### src/rtl/nibble_sub_pkg.sv
// nibble_sub_pkg: shared widths, FSM state and slice-index types for the nibble-serial subtractor.
package nibble_sub_pkg;
  localparam int WIDTH = 16;
  localparam int NIB = 4;
  localparam int NSLICES = 4;
  typedef enum logic [1:0] {IDLE, RUN, DONE} state_e;
  typedef logic [$clog2(NSLICES)-1:0] idx_t;
endpackage

### src/rtl/nibble_sub_slice.sv
// nibble_sub_slice: combinational one-nibble subtract d = x - y - bin with borrow out.
module nibble_sub_slice
  import nibble_sub_pkg::*;
(
  input  logic [NIB-1:0] x,
  input  logic [NIB-1:0] y,
  input  logic           bin,
  output logic [NIB-1:0] d,
  output logic           bout
);
  logic [NIB:0] w_res;
  assign w_res = {1'b0, x} - {1'b0, y} - {{NIB{1'b0}}, bin};
  assign d = w_res[NIB-1:0];
  assign bout = w_res[NIB];
endmodule

### src/rtl/nibble_serial_subtractor.sv
// nibble_serial_subtractor: 16-bit a - b - borrow_in, one nibble per clock, LSB nibble first.
// Define NIBBLE_SUB_OVF_EN to enable the signed-overflow flag; otherwise ovf is tied low.
module nibble_serial_subtractor
  import nibble_sub_pkg::*;
(
  input  logic             clk,
  input  logic             rst_n,
  input  logic             in_valid,
  output logic             in_ready,
  input  logic [WIDTH-1:0] a,
  input  logic [WIDTH-1:0] b,
  input  logic             borrow_in,
  output logic             out_valid,
  input  logic             out_ready,
  output logic [WIDTH-1:0] diff,
  output logic             borrow_out,
  output logic             zero,
  output logic             neg,
  output logic             ovf
);
  state_e           r_state, w_state_nxt;
  idx_t             r_idx;
  logic [WIDTH-1:0] r_a, r_b, r_diff, w_diff_nxt;
  logic             r_bor, r_borrow_out, r_zero, r_neg;
  logic [NIB-1:0]   w_d;
  logic             w_bout, w_accept, w_last;

  assign in_ready = r_state == IDLE;
  assign out_valid = r_state == DONE;
  assign w_accept = in_valid && in_ready;
  assign w_last = r_state == RUN && r_idx == idx_t'(NSLICES - 1);

  nibble_sub_slice u_slice (
    .x   (r_a[r_idx*NIB +: NIB]),
    .y   (r_b[r_idx*NIB +: NIB]),
    .bin (r_bor),
    .d   (w_d),
    .bout(w_bout)
  );

  always_comb begin
    w_diff_nxt = r_diff;
    w_diff_nxt[r_idx*NIB +: NIB] = w_d;
    w_state_nxt = w_accept ? RUN : w_last ? DONE : (out_valid && out_ready) ? IDLE : r_state;
  end

  always_ff @(posedge clk or negedge rst_n)
    if (!rst_n) r_state <= IDLE;
    else r_state <= w_state_nxt;

  // Flags are captured from the completed result on the last slice and dropped on handoff.
  always_ff @(posedge clk or negedge rst_n) begin
    if (!rst_n) begin
      r_a <= '0;
      r_b <= '0;
      r_diff <= '0;
      r_idx <= '0;
      r_bor <= 1'b0;
      r_borrow_out <= 1'b0;
      r_zero <= 1'b0;
      r_neg <= 1'b0;
    end else if (w_accept) begin
      r_a <= a;
      r_b <= b;
      r_diff <= '0;
      r_idx <= '0;
      r_bor <= borrow_in;
    end else if (r_state == RUN) begin
      r_diff <= w_diff_nxt;
      r_bor <= w_bout;
      r_idx <= r_idx + 1'b1;
      if (w_last) begin
        r_borrow_out <= w_bout;
        r_zero <= w_diff_nxt == '0;
        r_neg <= w_diff_nxt[WIDTH-1];
      end
    end else if (out_valid && out_ready) begin
      r_borrow_out <= 1'b0;
      r_zero <= 1'b0;
      r_neg <= 1'b0;
    end
  end

`ifdef NIBBLE_SUB_OVF_EN
  logic r_ovf;
  always_ff @(posedge clk or negedge rst_n)
    if (!rst_n) r_ovf <= 1'b0;
    else if (w_last) r_ovf <= (r_a[WIDTH-1] != r_b[WIDTH-1]) && (w_diff_nxt[WIDTH-1] != r_a[WIDTH-1]);
    else if (w_accept || (out_valid && out_ready)) r_ovf <= 1'b0;
  assign ovf = r_ovf;
`else
  assign ovf = 1'b0;
`endif

  assign diff = r_diff;
  assign borrow_out = r_borrow_out;
  assign zero = r_zero;
  assign neg = r_neg;
endmodule

### config.mk
export PLATFORM = asap7
export DESIGN_NAME = nibble_serial_subtractor
export DESIGN_NICKNAME = d
export VERILOG_FILES = /design/src/rtl/nibble_sub_pkg.sv /design/src/rtl/nibble_sub_slice.sv /design/src/rtl/nibble_serial_subtractor.sv
export SDC_FILE = /design/constraint.sdc
export NUM_CORES = 1
export LEC_CHECK = 0
export BUFFER_PORTS_ARGS = -buffer_cell BUFx2_ASAP7_75t_R
export CAP_MARGIN = 40
export CORE_UTILIZATION = 57
export CORNER = BC
export CTS_CLUSTER_SIZE = 30
export DETAILED_ROUTE_END_ITERATION = 7
export PLACE_DENSITY = 0.83
export SYNTH_ARGS = -nofsm -noshare
export SYNTH_HDL_FRONTEND = slang
export SYNTH_SLANG_ARGS = --single-unit
export TNS_END_PERCENT = 30
### constraint.sdc
# times in ps, capacitances in fF
create_clock -name clk -period 519 [get_ports clk]
set_input_delay 103.8 -clock clk [delete_from_list [all_inputs] [get_ports clk]]
set_output_delay 103.8 -clock clk [all_outputs]
set_load 0.5 [all_outputs]
==> results.sh <==
export IMPL_status="finished clean"
export IMPL_critPathMaxFanout=21
export IMPL_drt_first_pass_iters=4
export IMPL_synthCells=324
export IMPL_dieArea_um2=118
export IMPL_io_buffers=57
export IMPL_cts_root_buf="BUFx2"
export IMPL_slew_headroom_pct=63.8
export IMPL_htree_levels=2
export IMPL_drc_errors=0
export IMPL_nFillCells=431
export IMPL_skew_ps=4.82
export IMPL_clk_pin_slew_ps=39
export IMPL_grt_pass1_vias=2984
export IMPL_syn_mean_instance_area_um2=0.138
export IMPL_hold_class="register to register"
export IMPL_slew_viol_final=0
export IMPL_die_w_um=10.9
export IMPL_finalNetCount=466
export IMPL_clk_path_buf_depth=2
export IMPL_routed_wirelength_um=804
export IMPL_hold_buffers=0
export IMPL_post_cts_setup_buffer_count=0
export IMPL_combPwrFrac_pct=63.4
export IMPL_vdd_ir_drop_max_mv=5.15
export IMPL_fp_row_count=32
export IMPL_path_class="register to register"
export IMPL_max_freq_mhz=2420
export IMPL_gp_congestion=0.568
export IMPL_grt_max_degree=57
export IMPL_internal_power_w=0.000595
export IMPL_setup_violations_final=0
export IMPL_worst_pin_slew_ps=116
export IMPL_power_w=0.00106
export IMPL_power_density_nw_per_um2=20100
export IMPL_yosysTopAreaCellShare_pct=47.5
export IMPL_p_sw_w=0.000467
export IMPL_final_antenna_net_count=0
export IMPL_seqPwrFrac_pct=29.7
export IMPL_post_dp_cell_area_um2=51.8
export IMPL_grtUsageTotal_pct=8.68
export IMPL_arrival_ps=446
export IMPL_drtIter0Drc=101
export IMPL_io_pins=59
export IMPL_power_switching_share_pct=44.0
export IMPL_hpwl_um=606
export IMPL_p_clk_share_pct=7.0
export IMPL_area_delta_synth_final_pct=17.9
export IMPL_synth_common_cells="AO21x1, DFFASRHQNx1, INVx1"
export IMPL_seq_area_um2=21.2
export IMPL_core_area_um2=76.0
export IMPL_cts_tree="done"
export IMPL_setup_tns_ps=0
export IMPL_antenna_cells=0
export IMPL_syn_cell_area_um2=44.7
export IMPL_synth_seq_cells=56
export IMPL_multi_input_area_um2=19.9
export IMPL_synth_main_ff_cell="DFFASRHQNx1"
export IMPL_async_flop_share_pct=100
export IMPL_post_cts_resized=0
export IMPL_synth_top_area_cell="DFFASRHQNx1"
export IMPL_synth_area_leaders="DFFASRHQNx1, AO21x1, NOR2x1"
export IMPL_post_route_period_util_pct=79.8
export IMPL_leakage_nw=24.1
export IMPL_yosysUniqueCellTypes=29
export IMPL_setup_worst_path_start_class="register"
export IMPL_r2r_slack_ps=105
export IMPL_drv_cap=0
export IMPL_grt_first_pass_wirelength_mm=1.38
export IMPL_drive_gt1_share_pct=27.1
export IMPL_vias=3179
export IMPL_hold_violations=0
export IMPL_initial_core_util_pct=58.8
export IMPL_cts_buffers=5
export IMPL_clk_latency_ps=45
export IMPL_end_kind="register"
export IMPL_die_h_um=10.9
export IMPL_stdcell_area_um2=52.7
export IMPL_synth_seq_area_share_pct=47.5
export IMPL_routed_via_density=6.46
export IMPL_wl_per_cell_um=1.63
export IMPL_rsz0062_at_grt="false"
export IMPL_ys_warn_count=1
export IMPL_clkSinkCount=56
export IMPL_stdcell_count=492
export IMPL_fin_crit_ps=414
export IMPL_crit_required_ps=551
export IMPL_gr_total_overflow=0
export IMPL_placedCellCount=483
[placed cells by master (no fill, tap or decap), drive strengths merged, types with 3 or more instances in the layout]
cell type,n
AND2,16
AND3,8
AO21,56
AO32,13
AO33,3
BUF,66
DFFASRHQN,56
INV,46
NAND2,14
NOR2,42
OA21,5
OA211,9
OAI21,6
OAI22,5
OR2,10
OR3,4
TIEHI,56
[power groups by stage]
stage                     clock (W)  sequential (W)  combinational [W]
after floorplan                   0        0.000308           0.000619
after global placement            0        0.000319           0.000658
after detailed placement          0        0.000320           0.000666
after CTS                 0.0000744        0.000315           0.000667
after global routing      0.0000789        0.000320           0.000702
final                     0.0000740        0.000315           0.000673
[worst max-delay path, stage by stage (launching register included)]
cell	delay, ps
DFFASRHQNx1	45
BUFx3	27
INVx1	32
OA211x2	41
AO21x1	21
FAx1	20
INVx1	14
FAx1	76
INVx1	25
AO33x2	26
OR2x2	14
AND4x1	20
AO32x1	18
AND3x2	20
[metrics by stage]
step	hold slack (ps)	setup WS (ps)	utilization, %
after floorplan	37.2	138	-
after detailed placement	39.1	115	68.1
after global routing	41.1	93.4	69.3
after global placement	38.4	122	68.1
after CTS	39.6	108	68.9
final	39.7	105	69.3
[per-layer routing]
metal  track usage (%)  up-vias  wire length (um)
M1                   -     1221                 -
M2                20.7     1673               291
M3                16.5      255               392
M4                2.61       30                86
M5                2.92        0                33
M6                   0        0                 0
M7                   0        -                 0
[kinds of logic after synthesis]
family,count (synthesis),share of synthesized area (%)
AOI/OAI and AO/OA,100,22.9
xor gates and xnor gates,2,0.783
adders and majority gates,4,1.50
buffers and inverters,63,7.89
DFF,56,47.5
other,2,0.196
and+or+nand+nor,97,19.2
[sequential cells by signal (all words and copies together), names as in the netlist]
name and flops:
diff 16, r_a 16, r_b 16, r_idx 2
r_state 2, borrow_out 1, neg 1, r_bor 1
zero 1
[final timing paths]
kind	start	to	cells past startpoint
max	r_idx[0]	zero	13
min	neg	neg	1
max reg2reg	r_idx[0]	zero	13
min reg2reg	neg	neg	1
max in group asynchronous	rst_n	r_b[12]	2
min in group asynchronous	rst_n	r_a[1]	1
[layout make-up]
cell class | instances | area share (%)
flip-flops and latches | 56 | 40.3
multi-input cells | 203 | 37.7
repair buffers | 61 | 8.99
tie cells | 57 | 4.73
inverters | 43 | 3.57
well taps | 64 | 3.54
clock buffers | 5 | 0.691
clock inverters | 3 | 0.525
No activity file was read; power rests on OpenSTA's default activity.
